[src/rtl/micro_pkg.sv]
// Shared definitions for the micro core memory path: widths, frame marker
// and the program-loader state encoding.
package micro_pkg;

  localparam int ADDR_W = 8;
  localparam int WORD_W = 32;

  localparam logic [7:0] SYNC_BYTE_DEFAULT = 8'hA5;

  typedef enum logic [2:0] {
    ST_IDLE,
    ST_ADDR,
    ST_CNT,
    ST_DATA,
    ST_WRITE,
    ST_CSUM
  } state_e;

endpackage

[src/rtl/mem_loader_if.sv]
// Byte-stream, memory-write and status bundle of the program loader.
// master = loader side, slave = byte source / memory / core side.
interface mem_loader_if;
  import micro_pkg::*;

  logic              in_valid;
  logic [7:0]        in_data;
  logic              in_ready;
  logic              mem_we;
  logic [ADDR_W-1:0] mem_addr;
  logic [WORD_W-1:0] mem_wdata;
  logic              cpu_hold;
  logic              busy;
  logic              done;
  logic              err;

  modport master (
    input  in_valid, in_data,
    output in_ready, mem_we, mem_addr, mem_wdata, cpu_hold, busy, done, err
  );

  modport slave (
    output in_valid, in_data,
    input  in_ready, mem_we, mem_addr, mem_wdata, cpu_hold, busy, done, err
  );

endinterface

[src/rtl/loader_word_pack.sv]
// Little-endian byte-to-word assembler: first byte lands in bits 7:0.
// full pulses together with the load strobe that carries the 4th byte.
module loader_word_pack
  import micro_pkg::*;
(
  input  logic              clk,
  input  logic              rst,
  input  logic              clear,
  input  logic              load,
  input  logic [7:0]        data,
  output logic [WORD_W-1:0] word,
  output logic              full
);

  logic [1:0] idx_q;

  // NOTE: sequential state is assigned with non-blocking <= so every register
  // samples its inputs from before the edge, independent of block ordering.
  always_ff @(posedge clk) begin
    if (rst) begin
      idx_q <= '0;
      word  <= '0;
    end else if (clear) begin
      idx_q <= '0;
    end else if (load) begin
      idx_q <= idx_q + 2'd1;
      word  <= {data, word[WORD_W-1:8]};
    end
  end

  assign full = load && (idx_q == 2'd3);

endmodule

[src/rtl/mem_loader.sv]
// Program loader: decodes SYNC/ADDR/CNT/data/CSUM frames into 32-bit memory
// writes and holds the core until a frame loads with a good checksum.
module mem_loader
  import micro_pkg::*;
#(
  parameter logic [7:0] SYNC_BYTE     = SYNC_BYTE_DEFAULT,
  parameter bit         HOLD_AT_RESET = 1'b1
) (
  input logic          clk,
  input logic          rst,
  mem_loader_if.master bus
);

  state_e            state_q, state_d;
  logic              accept;
  logic              write_cycle;
  logic [ADDR_W-1:0] addr_q, last_addr_q;
  logic [7:0]        cnt_q;
  logic [7:0]        csum_q;
  logic [WORD_W-1:0] word, last_wdata_q;
  logic              word_full;
  logic              busy_q, done_q, err_q, hold_q;

  assign accept      = bus.in_valid && bus.in_ready;
  // A write still pending when reset arrives is dropped rather than issued.
  assign write_cycle = (state_q == ST_WRITE) && !rst;

  loader_word_pack u_pack (
    .clk   (clk),
    .rst   (rst),
    .clear (accept && (state_q == ST_CNT)),
    .load  (accept && (state_q == ST_DATA)),
    .data  (bus.in_data),
    .word  (word),
    .full  (word_full)
  );

  always_ff @(posedge clk) begin
    if (rst) state_q <= ST_IDLE;
    else     state_q <= state_d;
  end

  // NOTE: state_d gets a default before the case so no path leaves it
  // unassigned, which would otherwise infer a latch.
  always_comb begin
    state_d = state_q;
    unique case (state_q)
      ST_IDLE:  if (accept && (bus.in_data == SYNC_BYTE)) state_d = ST_ADDR;
      ST_ADDR:  if (accept) state_d = ST_CNT;
      ST_CNT:   if (accept) state_d = (bus.in_data == 8'd0) ? ST_CSUM : ST_DATA;
      ST_DATA:  if (word_full) state_d = ST_WRITE;
      ST_WRITE: state_d = (cnt_q == 8'd1) ? ST_CSUM : ST_DATA;
      ST_CSUM:  if (accept) state_d = ST_IDLE;
      default:  state_d = ST_IDLE;
    endcase
  end

  always_ff @(posedge clk) begin
    if (rst) begin
      addr_q       <= '0;
      cnt_q        <= '0;
      csum_q       <= '0;
      last_addr_q  <= '0;
      last_wdata_q <= '0;
      busy_q       <= 1'b0;
      done_q       <= 1'b0;
      err_q        <= 1'b0;
      hold_q       <= HOLD_AT_RESET;
    end else begin
      unique case (state_q)
        ST_IDLE: if (accept && (bus.in_data == SYNC_BYTE)) begin
          busy_q <= 1'b1;
          hold_q <= 1'b1;
          done_q <= 1'b0;
          err_q  <= 1'b0;
        end
        ST_ADDR: if (accept) begin
          addr_q <= bus.in_data;
          csum_q <= bus.in_data;
        end
        ST_CNT: if (accept) begin
          cnt_q  <= bus.in_data;
          csum_q <= csum_q ^ bus.in_data;
        end
        ST_DATA: if (accept) csum_q <= csum_q ^ bus.in_data;
        ST_WRITE: begin
          last_addr_q  <= addr_q;
          last_wdata_q <= word;
          addr_q       <= addr_q + ADDR_W'(1);
          cnt_q        <= cnt_q - 8'd1;
        end
        ST_CSUM: if (accept) begin
          busy_q <= 1'b0;
          if (csum_q == bus.in_data) begin
            done_q <= 1'b1;
            hold_q <= 1'b0;
          end else begin
            err_q  <= 1'b1;
          end
        end
        default: ;
      endcase
    end
  end

  // Outside the write cycle the memory port shows the last word written.
  assign bus.in_ready  = (state_q != ST_WRITE);
  assign bus.mem_we    = write_cycle;
  assign bus.mem_addr  = write_cycle ? addr_q : last_addr_q;
  assign bus.mem_wdata = write_cycle ? word   : last_wdata_q;
  assign bus.cpu_hold  = hold_q;
  assign bus.busy      = busy_q;
  assign bus.done      = done_q;
  assign bus.err       = err_q;

endmodule

[src/flat_wrapper.sv]
// flat-port wrapper written by rule: the top's interface ports become plain ports
module mem_loader_flat import micro_pkg::*;
#(
  parameter logic [7:0] SYNC_BYTE     = SYNC_BYTE_DEFAULT,
  parameter bit         HOLD_AT_RESET = 1'b1
)
  (clk, rst, bus_in_valid, bus_in_data, bus_in_ready, bus_mem_we, bus_mem_addr, bus_mem_wdata, bus_cpu_hold, bus_busy, bus_done, bus_err);
  mem_loader_if bus_i ();
  input logic clk;
  input logic rst;
  input wire logic [$bits(bus_i.in_valid)-1:0] bus_in_valid;
  input wire logic [$bits(bus_i.in_data)-1:0] bus_in_data;
  output wire logic [$bits(bus_i.in_ready)-1:0] bus_in_ready;
  output wire logic [$bits(bus_i.mem_we)-1:0] bus_mem_we;
  output wire logic [$bits(bus_i.mem_addr)-1:0] bus_mem_addr;
  output wire logic [$bits(bus_i.mem_wdata)-1:0] bus_mem_wdata;
  output wire logic [$bits(bus_i.cpu_hold)-1:0] bus_cpu_hold;
  output wire logic [$bits(bus_i.busy)-1:0] bus_busy;
  output wire logic [$bits(bus_i.done)-1:0] bus_done;
  output wire logic [$bits(bus_i.err)-1:0] bus_err;
  assign bus_i.in_valid = bus_in_valid;
  assign bus_i.in_data = bus_in_data;
  assign bus_in_ready = bus_i.in_ready;
  assign bus_mem_we = bus_i.mem_we;
  assign bus_mem_addr = bus_i.mem_addr;
  assign bus_mem_wdata = bus_i.mem_wdata;
  assign bus_cpu_hold = bus_i.cpu_hold;
  assign bus_busy = bus_i.busy;
  assign bus_done = bus_i.done;
  assign bus_err = bus_i.err;
  mem_loader #(.SYNC_BYTE(SYNC_BYTE), .HOLD_AT_RESET(HOLD_AT_RESET)) u_core (.clk(clk), .rst(rst), .bus(bus_i));
endmodule
[config.mk]
export PLATFORM = ihp-sg13g2
export DESIGN_NAME = mem_loader_flat
export DESIGN_NICKNAME = d
export VERILOG_FILES = /design/src/rtl/micro_pkg.sv /design/src/rtl/mem_loader_if.sv /design/src/rtl/loader_word_pack.sv /design/src/rtl/mem_loader.sv /design/src/flat_wrapper.sv
export SDC_FILE = /design/constraint.sdc
export NUM_CORES = 1
export LEC_CHECK = 0
export BUFFER_PORTS_ARGS = -buffer_cell sg13g2_buf_2
export CAP_MARGIN = 0
export CORE_MARGIN = 25
export CORE_UTILIZATION = 60
export CTS_BUF_LIST = sg13g2_buf_2
export CTS_CLUSTER_SIZE = 8
export DETAILED_ROUTE_END_ITERATION = 8
export PLACE_DENSITY = 0.81
export REMOVE_ABC_BUFFERS = 1
export SLEW_MARGIN = 0
export SYNTH_ARGS = -nofsm -noshare
export SYNTH_HDL_FRONTEND = slang
export SYNTH_SLANG_ARGS = --single-unit
[constraint.sdc]
create_clock -name clk -period 1.2 [get_ports clk]
set_input_delay 0.24 -clock clk [delete_from_list [all_inputs] [get_ports clk]]
set_output_delay 0.24 -clock clk [all_outputs]
set_load 0.01 [all_outputs]
**After elaboration in Yosys (flattened, before gate mapping)**

Index checks and enable logic that the tools add are counted.

- Register bits: 105
- Output and inout bits: 46
- Logic and storage cells: 86

- Add/sub/neg operators: 3
- Eq/ne operators: 18
- Multiplexer cells: 28
- Bitwise gates (word level): 2
- Reductions and logical operators: 23

Operator list:

| kind | number |
|---|---|
| 8-bit one-hot mux with 2 select lines | 3 |
| 32-bit two-way mux | 1 |
| 8-bit two-way mux | 3 |
| 3-bit two-way mux | 7 |
| 3-bit one-hot mux with 6 select lines | 1 |
| 2-bit by 1-bit != test with 1-bit output, second input constant | 6 |
| 1-bit two-way mux | 9 |
| 8-bit by 1-bit adder with 8-bit output, second input constant | 1 |
| 8-bit by 1-bit equality test with 1-bit output, second input constant | 1 |
| 8-bit equality test | 1 |
| 8-bit equality test, second input constant | 1 |
| 8-bit zero test | 1 |
| 1-bit one-hot mux with 2 select lines | 4 |
| 4-bit AND reduction | 2 |
| 2-bit nonzero test | 4 |
| 8-bit by 1-bit subtractor with 8-bit output, second input constant | 1 |
| 8-bit XOR | 1 |
| 3-bit by 2-bit equality test with 1-bit output, second input constant | 2 |
| 3-bit equality test, second input constant | 2 |
| 1-bit logical AND | 6 |
| 2-bit AND reduction | 3 |
| 3-bit AND reduction | 2 |
| 5-bit AND reduction | 1 |
| 2-bit != test, second input constant | 2 |
| 8 further kinds | 9 |

**Logic depth before layout (Yosys ltp)**

Gate-level depths: netlist of run 1.

- Word-level depth: 6
- Depth in mapped cells: 8
- Gate-level depth less buffers: 6

**Hierarchy**

Synthesis of run 1 repeated with hierarchy kept, for this count alone.

- Cell total of the unflattened synthesis: 614
- Area, all modules: 10379.8 um^2

By module, submodules not included:

| module | instances | cells an instance | area each (um^2) |
|---|---|---|---|
| mem_loader | 1 | 464 | 7453.1 |
| loader_word_pack | 1 | 150 | 2926.6 |

**Worst setup path before layout of run 1**

Ideal clock, no wire load.

- Path type: reg2out
- Start: register u_core.state_q[1]
- End: output bus_mem_addr[0]
- Data arrival time: 928 ps
- Required time: 960 ps
- Slack: 32 ps
- Cell stages (with the launch flop): 7
- Cell sequence: dfrbpq_1 nand2b_1 nor2_2 inv_2 nor2_2 buf_8 mux2_1

- Word-level cells in the longest chain between the ends: 3

RTL lines:

| item | RTL line | RTL |
|---|---|---|
| from (decl) | mem_loader.sv:14 | `state_e state_q, state_d;` |
| from (signal assigned) | mem_loader.sv:40 | `else state_q <= state_d;` |
| 3-bit equality test | mem_loader.sv:26 | `assign write_cycle = (state_q == ST_WRITE) && !rst;` |
| 1-bit logical AND | mem_loader.sv:26 |  |
| named net bus_mem_we | flat_wrapper.sv:14 | `output wire logic [$bits(bus_i.mem_we)-1:0] bus_mem_we;` |
| 8-bit two-way mux | mem_loader.sv:109 | `assign bus.mem_addr = write_cycle ? addr_q : last_addr_q;` |
| to (decl) | flat_wrapper.sv:15 | `output wire logic [$bits(bus_i.mem_addr)-1:0] bus_mem_addr;` |

The timed path passes the listed nets, and every way through them passes these cells.

**Worst setup path after layout of run 1**

- Start: register u_core.state_q[2]
- End: output bus_mem_wdata[24]

- Word-level cells in the longest chain between the ends: 3

RTL lines:

| item | RTL line | RTL |
|---|---|---|
| 3-bit equality test | mem_loader.sv:26 |  |
| 1-bit logical AND | mem_loader.sv:26 |  |
| 32-bit two-way mux | mem_loader.sv:110 | `assign bus.mem_wdata = write_cycle ? word : last_wdata_q;` |
| to (decl) | flat_wrapper.sv:16 | `output wire logic [$bits(bus_i.mem_wdata)-1:0] bus_mem_wdata;` |

No other way between the ends.

==> impl_metrics.json, run 1 <==
{
  "worst_slack_ps": -380,
  "path_class": "flip-flop to primary output",
  "drv_fanout": 1,
  "pwr-share-comb": 0.127,
  "status": "finished, violations left",
  "cts_inserted_buffers": 17,
  "drtAntennaViolNets": 0,
  "routed_wl_mm": 19.0,
  "taps": 0,
  "final_area_sq_mm": 0.0122,
  "postLayoutCoreUtil": 0.760,
  "whs_ps": 122,
  "layout-drive-gt1-share": 0.172,
  "endpoint_kind": "primary output",
  "synth_warnings": 1,
  "place_hpwl_mm": 14.9,
  "crit_arrival_ps": 1340,
  "swShare": 0.188,
  "die_area_sq_mm": 0.0322,
  "io_buffer_count": 56,
  "initial_core_util": 0.627,
  "violations": "max-fanout violations, negative setup slack",
  "r2r-end": "u_core.cnt_q[7]",
  "gr-usage-all-layers": 0.0811,
  "ys.flop_type": "dfrbpq_1",
  "seq_area_frac_synth": 0.511,
  "clk_pin_slew_worst_paths_ps": 90,
  "drv_cap": 0,
  "grt_overflow": 0,
  "fmax_ghz": 0.633,
  "start_kind": "flip-flop",
  "reg2reg_depth": 6,
  "p_leak_uw": 0.305,
  "num-nets-final": 845,
  "antenna_found_initial": 0,
  "wire_per_inst_um": 22.7,
  "syn_area_sq_mm": 0.0101,
  "slew_headroom": 0.911,
  "postCtsHoldBufs": 0,
  "num_io_pins": 57,
  "via_count": 4699,
  "p_per_area_mw_per_mm2": 562,
  "total_power_uw": 6850,
  "syn_to_final_growth_pct": 21.2,
  "yosysTopAreaCell": "dfrbpq_1",
  "clockPowerShare": 0.151,
  "grt_pass1_wl_mm": 30.2,
  "min_to": "u_core.cnt_q[5]",
  "avgSynthCellArea_sq_um": 16.6,
  "cts_root_buf": "buf_2",
  "power.internal_uw": 5560,
  "worst_pin_slew_ps": 224,
  "firstDrtPassIters": 4,
  "die_h_um": 180,
  "synth_top_area_share": 0.511,
  "placed_cell_area_sq_mm": 0.0117,
  "diodes": 0,
  "hold_viol_final": 0,
  "slew_violations": 0,
  "p_seq_frac": 0.722,
  "ys_ff_latch": 105,
  "syn_inst": 605,
  "setup_violations": 43,
  "tns_ps": -14480,
  "r2r_slack_ps": -10,
  "synth_area_leaders": "dfrbpq_1 (51%), nand2_1 (12%), a21oi_1 (8.7%)",
  "tritoncts": "done",
  "synth.distinct_cells": 38,
  "rsz0062_at_grt": "true",
  "coreArea_sq_mm": 0.0160,
  "cts.htree.levels": 4,
  "drc_errors": 0,
  "viasPerCell": 5.60,
  "hold_class": "primary input to flip-flop",
  "r2r_start": "u_core.state_q[2]",
  "cts_sinks": 105,
  "layout_min_cycle_time_ps": 1580,
  "cts_buffer_depth": 2,
  "drt_iter0_markers": 282,
  "die_x_um": 180,
  "cp_data_required_time_ps": 960,
  "min_path_cells": 3,
  "hold_start": "bus_in_data[5]",
  "skew_ps": 13.5,
  "clk_latency_ps": 350,
  "gp_congestion": 0.491,
  "peakVddDrop_mv": 6.47,
  "finalCritPeriodShare": 1.32,
  "rows": 33,
  "worst-path-max-fanout": 5,
  "grt_max_degree": 17,
  "p_switching_uw": 1290,
  "first_global_vias": 4671
}
==> flip-flops by register name, summed over array words and instances, names as in the netlist, 2 cells and up <==
name,flops
u_core.u_pack.word,32
u_core.csum_q,8
u_core.u_pack.idx_q,2
u_core.addr_q,8
u_core.last_wdata_q,32
u_core.state_q,3
u_core.cnt_q,8
u_core.last_addr_q,8
==> cells by family (layout without fill, tap and decap cells) <==
family                    Yosys count  in the layout  synth area share
buffers and inverters              61            191            0.0636
DFF                               105            105             0.511
other                               1            105          0.000721
muxes                              44             44            0.0793
AOI/OAI and AO/OA                 122            122             0.116
and+or+nand+nor                   254            254             0.204
xor gates and xnor gates           18             18            0.0260
==> layout make-up <==
class,count,area (sq um)
clock inverter,7,38.1
timing repair buffer,157,1720
fill,716,3840
sequential,105,5150
clock buffer,17,154
tie,105,762
multi-input combinational,438,4290
inverter,10,85.3
==> worst max-delay path: stages, from the launching register on <==
cell      delay (ps)
dfrbpq_2         220
nand2b_1          80
nor2_2            80
inv_2             40
nor2_2           100
buf_8            110
buf_1             90
mux2_1           180
buf_2             90
==> how the worst max path moves through the flow <==
stage / startpoint / depth (start not counted) / to / slack [ps]
4_1_cts: u_core.state_q[2] / 8 / bus_mem_wdata[18] / -390
3_3_place_gp: u_core.state_q[2] / 7 / u_core.last_wdata_q[18] / 20
2_1_floorplan: u_core.state_q[0] / 4 / bus_mem_addr[0] / -1560
3_5_place_dp: u_core.state_q[1] / 7 / u_core.cnt_q[1] / -20
5_1_grt: u_core.state_q[2] / 8 / bus_mem_wdata[24] / -510
6_report: u_core.state_q[2] / 8 / bus_mem_wdata[24] / -380
==> synthesized netlist by cell type, types with 2 or more instances <==
| cell type | instances |
|---|---|
| nand3_1 | 5 |
| a22oi_1 | 6 |
| o21ai_1 | 10 |
| nor3_1 | 8 |
| a21o_1 | 4 |
| dfrbpq_1 | 105 |
| or3_1 | 2 |
| mux2_1 | 44 |
| nand2b_1 | 6 |
| inv_1 | 8 |
| nor2b_2 | 2 |
| buf_2 | 12 |
| xor2_1 | 16 |
| nand2_1 | 171 |
| and2_1 | 9 |
| buf_4 | 3 |
| nor3_2 | 2 |
| a21oi_1 | 96 |
| xnor2_1 | 2 |
| nor2_2 | 3 |
| nor2_1 | 20 |
| buf_1 | 30 |
| buf_16 | 2 |
| nor2b_1 | 11 |
| a221oi_1 | 5 |
| nand4_1 | 5 |
| or4_1 | 2 |
| buf_8 | 4 |
| nor4_1 | 3 |
==> metrics by stage <==
step | worst slack (ps) | instances
2_1_floorplan | -1560 | 658
4_1_cts | -390 | 830
5_1_grt | -508 | 839
3_5_place_dp | -20.9 | 802
6_report | -380 | 839
3_3_place_gp | 18.4 | 802
==> layout by cell type, fill, tap and decap left out, types with 3 or more instances in the layout <==
cell type,instances
nand2_1,171
tiehi,105
dfrbpq_1,103
a21oi_1,95
buf_2,93
buf_1,50
mux2_1,43
buf_8,21
nor2_1,19
xor2_1,16
inv_1,15
nor2b_1,11
o21ai_1,10
buf_4,9
nor3_1,8
nand2b_1,6
and2_1,6
a22oi_1,6
nand4_1,5
nand3_1,5
a221oi_1,5
nor2_2,4
a21o_1,4
and2_2,3
nor4_1,3
==> repair_timing <==
action	CTS	global route
setup endpoints to repair	88	115
setup buffers	4	11
resized for setup	19	24
pin swaps	0	6
==> power by group through the flow <==
| stage | clock, uW | combinational, uW | sequential [uW] |
|---|---|---|---|
| after floorplan | 0 | 467 | 5070 |
| after detailed placement | 0 | 792 | 5060 |
| after CTS | 1060 | 806 | 4940 |
| after global placement | 0 | 766 | 5050 |
| final | 1040 | 870 | 4950 |
| after global routing | 1180 | 962 | 4940 |
==> per-layer routing <==
metal | up-vias | GRT usage | wire, um
Metal5 | - | 0 | 34
Metal4 | 5 | 0 | 841
Metal3 | 143 | 0.119 | 7870
Metal2 | 2097 | 0.217 | 10300
Metal1 | 2454 | - | -
Power figures use the tool's default switching activity.
==> inputs of run 2 (changes only) <==
--- a/config.mk
+++ b/config.mk
@@ -12,6 +12,7 @@
 export CTS_BUF_LIST = sg13g2_buf_2
 export CTS_CLUSTER_SIZE = 8
 export DETAILED_ROUTE_END_ITERATION = 8
+export GPL_TIMING_DRIVEN = 0
 export PLACE_DENSITY = 0.81
 export REMOVE_ABC_BUFFERS = 1
 export SLEW_MARGIN = 0
==> run 2 against run 1 <==
Against the previous run:
- the run still ends with max-fanout violations, negative setup slack unresolved
- global-route usage is 0.51 points higher
- sequential share of layout area is 3.1 points lower
- flip-flop and latch count stayed put
- sequential power hardly changed
- combinational power is 18% higher
- critical path type unchanged
- critical endpoint is now bus_mem_addr[6]
- highest routed layer unchanged
==> impl_metrics.json, run 2 (synthesis results as in run 1) <==
{
  "status": "finished, violations left",
  "violations": "max-fanout violations, negative setup slack",
  "layout_common_cells": "nand2_1 (138), tiehi (105), dfrbpq_1 (100)",
  "rsz0062_at_grt": "true",
  "grt-busiest-layer": "Metal2",
  "worst_slack_ps": -689,
  "crit_arrival_ps": 1650,
  "gp_congestion": 0.494,
  "finalCritPeriodShare": 1.57,
  "postLayoutCoreUtil": 0.822,
  "place_hpwl_mm": 14.7,
  "layout_commonest_cell": "nand2_1",
  "grt_max_degree": 17,
  "p_leak_uw": 0.283,
  "clk_pin_slew_worst_paths_ps": 80,
  "via_count": 5132,
  "grt_overflow": 0,
  "drt_iter0_markers": 438,
  "fmax_ghz": 0.529,
  "gr-usage-all-layers": 0.0862,
  "die_x_um": 180,
  "setup_violations": 103,
  "wire_per_inst_um": 26.7,
  "layout-drive-gt1-share": 0.256,
  "die_area_sq_mm": 0.0322,
  "io_buffer_count": 56,
  "start_kind": "flip-flop",
  "num-nets-final": 858,
  "cts_root_buf": "buf_2",
  "drtAntennaViolNets": 0,
  "clk_latency_ps": 370,
  "rows": 33,
  "hold_viol_final": 0,
  "grt_use_metal4": 0.00269,
  "cts_inserted_buffers": 17,
  "path_class": "flip-flop to primary output",
  "skew_ps": 18.6,
  "slew_headroom": 0.888,
  "hold_class": "primary input to flip-flop",
  "tritoncts": "done",
  "multi_input_area_sq_mm": 0.00458,
  "endpoint_kind": "primary output",
  "initial_core_util": 0.627,
  "dp_slack_ps": -1400,
  "slew_violations": 0,
  "regArea_sq_mm": 0.00515,
  "layout_min_cycle_time_ps": 1890,
  "grt_use_metal3": 0.125,
  "first_global_vias": 4853,
  "grt_pass1_wl_mm": 32.1,
  "firstDrtPassIters": 4,
  "p_per_area_mw_per_mm2": 534,
  "worst-path-max-fanout": 8,
  "postCtsHoldBufs": 0,
  "metal2_usage": 0.230,
  "antenna_found_initial": 0,
  "tns_ps": -31080,
  "cts_buffer_depth": 2,
  "diodes": 0,
  "cts_sinks": 105,
  "peakVddDrop_mv": 9.28,
  "taps": 0,
  "drv_fanout": 1,
  "cp_data_required_time_ps": 960,
  "drv_cap": 0,
  "routed_wl_mm": 22.7,
  "fill_cells": 588,
  "die_h_um": 180,
  "num_io_pins": 57,
  "drc_errors": 0,
  "coreArea_sq_mm": 0.0160,
  "reg_top3": "u_core.last_wdata_q: 32 flops, u_core.u_pack.word: 32 flops",
  "syn_to_final_growth_pct": 31.1,
  "worst_pin_slew_ps": 281,
  "viasPerCell": 6.02,
  "cts.htree.levels": 4
}
==> run 2: changes by cell type in the layout (fill, tap and decap cells not counted), moves of 11 or more <==
cell and delta:
a21oi_1 -23, a21oi_2 +23, buf_2 -11, buf_16 +15, nand2_1 -33, nand2_2 +33
==> run 2: through the flow <==
stage | total power, uW | instance area (sq um) | cells | hold slack, ps
after floorplan | 5540 | 10300 | 658 | 271
after global placement | 5690 | 10800 | 714 | 281
after detailed placement | 5780 | 11200 | 775 | 289
after CTS | 6800 | 12100 | 814 | 111
after global routing | 7260 | 13200 | 852 | 67.0
final | 7050 | 13200 | 852 | 119
==> run 2: report_power, final <==
part / internal (uW) / switching, uW
clock network: 296 / 764
logic: 484 / 545
registers: 4870 / 95.0
total: 5650 / 1400
==> run 2: area by class of cell <==
| cell class | instances | share of cell area |
|---|---|---|
| Multi-Input combinational cell | 438 | 0.347 |
| Clock buffer | 17 | 0.0117 |
| Inverter | 10 | 0.00729 |
| Timing Repair Buffer | 170 | 0.183 |
| Tie cell | 105 | 0.0577 |
| Clock inverter | 7 | 0.00289 |
| Sequential cell | 105 | 0.390 |
==> run 2: critical path, stage by stage, from the launching register on <==
cell,delay [ps]
dfrbpq_2,220
buf_8,80
nand2b_2,50
nor2_2,90
buf_8,100
buf_16,70
inv_8,20
buf_16,60
nor2_2,70
buf_8,110
buf_16,80
buf_16,70
mux2_1,170
buf_8,90
==> run 2: layer usage <==
layer	part of all wire	wire length (um)
Metal5	0.000088	2
Metal4	0.069	1580
Metal3	0.39	8760
Metal2	0.54	12400
==> run 2: final timing paths <==
kind,startpoint,end,slack [ps],depth (start not counted)
worst min register to register,u_core.bus.done,u_core.bus.done,300,2
worst max register to register,u_core.state_q[2],u_core.addr_q[7],-260,13
worst max-delay path,u_core.state_q[2],bus_mem_addr[6],-690,13
worst min-delay path,bus_in_data[1],u_core.u_pack.word[25],120,3
==> run 2: what timing repair did <==
action,CTS,global route
endpoints found under the setup margin,133,142
gates resized for setup,74,150
pin swaps,2,19
setup buffers,26,44
==> inputs of run 3 (changes only) <==
--- a/config.mk
+++ b/config.mk
@@ -15,6 +15,7 @@
 export GPL_TIMING_DRIVEN = 0
 export PLACE_DENSITY = 0.81
 export REMOVE_ABC_BUFFERS = 1
+export SKIP_CTS_REPAIR_TIMING = 1
 export SLEW_MARGIN = 0
 export SYNTH_ARGS = -nofsm -noshare
 export SYNTH_HDL_FRONTEND = slang
==> run 3 against run 2 <==
Against the previous run:
- the flow still finishes with violations (max-fanout violations, negative setup slack)
- cell area grew 0.28%
- flip-flop and latch count stayed put
- via count increased by 2.3%
- critical path depth is 1 lower
- setup slack worse by 150 ps
==> impl_metrics.json, run 3 (synthesis results as in run 1) <==
{
  "skew_ps": 14.3,
  "setup_violations": 124,
  "critPathMaxStageDelay_ps": 230,
  "firstDrtPassIters": 5,
  "grt_pass1_wl_mm": 30.9,
  "slew_violations": 0,
  "total_power_uw": 7080,
  "instances_no_fill": 857,
  "gr-usage-all-layers": 0.0827,
  "path_class": "flip-flop to primary output",
  "slew_headroom": 0.890,
  "wl_metal3_mm": 9.00,
  "cp_data_required_time_ps": 960,
  "finalCritPeriodShare": 1.70,
  "die_x_um": 180,
  "via_count": 5249,
  "p_leak_uw": 0.281,
  "cts_root_buf": "buf_2",
  "rsz0062_at_grt": "true",
  "diodes": 0,
  "wire_per_inst_um": 27.0,
  "start_kind": "flip-flop",
  "drc_errors": 0,
  "dp_cells": 775,
  "hold_class": "primary input to flip-flop",
  "num_io_pins": 57,
  "die_area_sq_mm": 0.0322,
  "tns_ps": -41860,
  "min_to": "u_core.u_pack.word[28]",
  "layout_common_cells": "nand2_1 (125), tiehi (105), dfrbpq_1 (102)",
  "layout_commonest_cell": "nand2_1",
  "reg2reg_depth": 13,
  "peakVddDrop_mv": 6.84,
  "critical_path.cell_chain": "buf_8 -> nand2b_2 -> nor2_2 -> buf_8 -> buf_16 -> inv_16 -> buf_16 -> nor2_2 -> buf_8 -> buf_1 -> mux2_1 -> buf_2",
  "coreArea_sq_mm": 0.0160,
  "initial_core_util": 0.627,
  "layout-drive-gt1-share": 0.254,
  "routed_wl_mm": 23.2,
  "crit_arrival_ps": 1800,
  "die_h_um": 180,
  "cts_inserted_buffers": 17,
  "drv_cap": 0,
  "place_hpwl_mm": 14.7,
  "io_buffer_count": 56,
  "fmax_ghz": 0.490,
  "gp_congestion": 0.494,
  "rows": 33,
  "crit_slowest_cell": "dfrbpq_2",
  "wl_metal4_mm": 1.50,
  "cts.htree.levels": 4,
  "highest_layer": "Metal5",
  "drt_iter0_markers": 404,
  "violations": "max-fanout violations, negative setup slack",
  "tritoncts": "done",
  "crit_path_frequent_cell": "buf_8",
  "grt_overflow": 0,
  "grt_max_degree": 17,
  "viasPerCell": 6.12,
  "drtAntennaViolNets": 0,
  "worst_pin_slew_ps": 275,
  "wl_metal2_mm": 12.7,
  "r2r_slack_ps": -390,
  "layout_min_cycle_time_ps": 2040,
  "status": "finished, violations left",
  "syn_to_final_growth_pct": 31.5,
  "postLayoutCoreUtil": 0.825,
  "fill_cells": 575,
  "num-nets-final": 863,
  "cts_buffer_depth": 2,
  "clk_latency_ps": 360,
  "p_per_area_mw_per_mm2": 535,
  "worst_slack_ps": -839,
  "clk_pin_slew_worst_paths_ps": 90,
  "hold_viol_final": 0,
  "drv_fanout": 1,
  "antenna_found_initial": 0,
  "min_path_cells": 3,
  "endpoint_kind": "primary output",
  "cts_sinks": 105,
  "worst-path-max-fanout": 5,
  "first_global_vias": 4712,
  "hold_start": "bus_in_data[4]",
  "r2r_start": "u_core.state_q[1]",
  "r2r-end": "u_core.addr_q[7]",
  "taps": 0,
  "reg_top3": "u_core.last_wdata_q: 32 flops, u_core.u_pack.word: 32 flops"
}
==> run 3: cell count changes in the layout (fill, tap and decap cells not counted), moves of 5 or more <==
cell and change:
nand2_2 +13, buf_2 -5, buf_1 +13, buf_8 +5
nand2_1 -13, buf_4 -6
==> run 3: cell type report <==
type                            count  area, sq um  share of cell area
Multi-Input combinational cell    438         4610               0.348
Clock inverter                      7         38.1             0.00288
Sequential cell                   105         5150               0.389
Clock buffer                       17          154              0.0117
Timing Repair Buffer              175         2410               0.182
Tie cell                          105          762              0.0576
Inverter                           10          112             0.00850
==> run 3: worst max-delay path by stage <==
stage	start	to	slack, ps	cells past startpoint
CTS	u_core.state_q[2]	bus_mem_addr[1]	-1820	14
global route	u_core.state_q[1]	bus_mem_wdata[8]	-960	12
global placement	u_core.state_q[0]	bus_mem_wdata[28]	-2920	5
detailed placement	u_core.state_q[2]	bus_mem_addr[1]	-1400	14
floorplan	u_core.state_q[0]	bus_mem_addr[0]	-1560	4
finish	u_core.state_q[1]	bus_mem_wdata[25]	-840	12
==> run 3: power by group <==
group	internal, uW	switching, uW
registers	4860	108
logic	499	543
clock network	296	771
==> run 3: routing by layer <==
metal	vias up	GRT usage
Metal5	-	0
Metal1	2494	-
Metal4	3	0.00142
Metal3	286	0.122
Metal2	2466	0.218
==> run 3: stage by stage <==
stage               worst slack, ps  hold WS [ps]  instance area [sq um]
finish                         -839           116                  13200
global route                   -956          75.9                  13200
CTS                           -1820           111                  11400
detailed placement            -1400           289                  11200
global placement              -2920           281                  10800
floorplan                     -1560           271                  10300
==> run 3: worst max-delay path, delay by kind of cell, from the launching register on <==
kind	cells	cell delay, ps
and+or+nand+nor	3	380
DFF	1	230
buffers and inverters	8	670
muxes	1	170
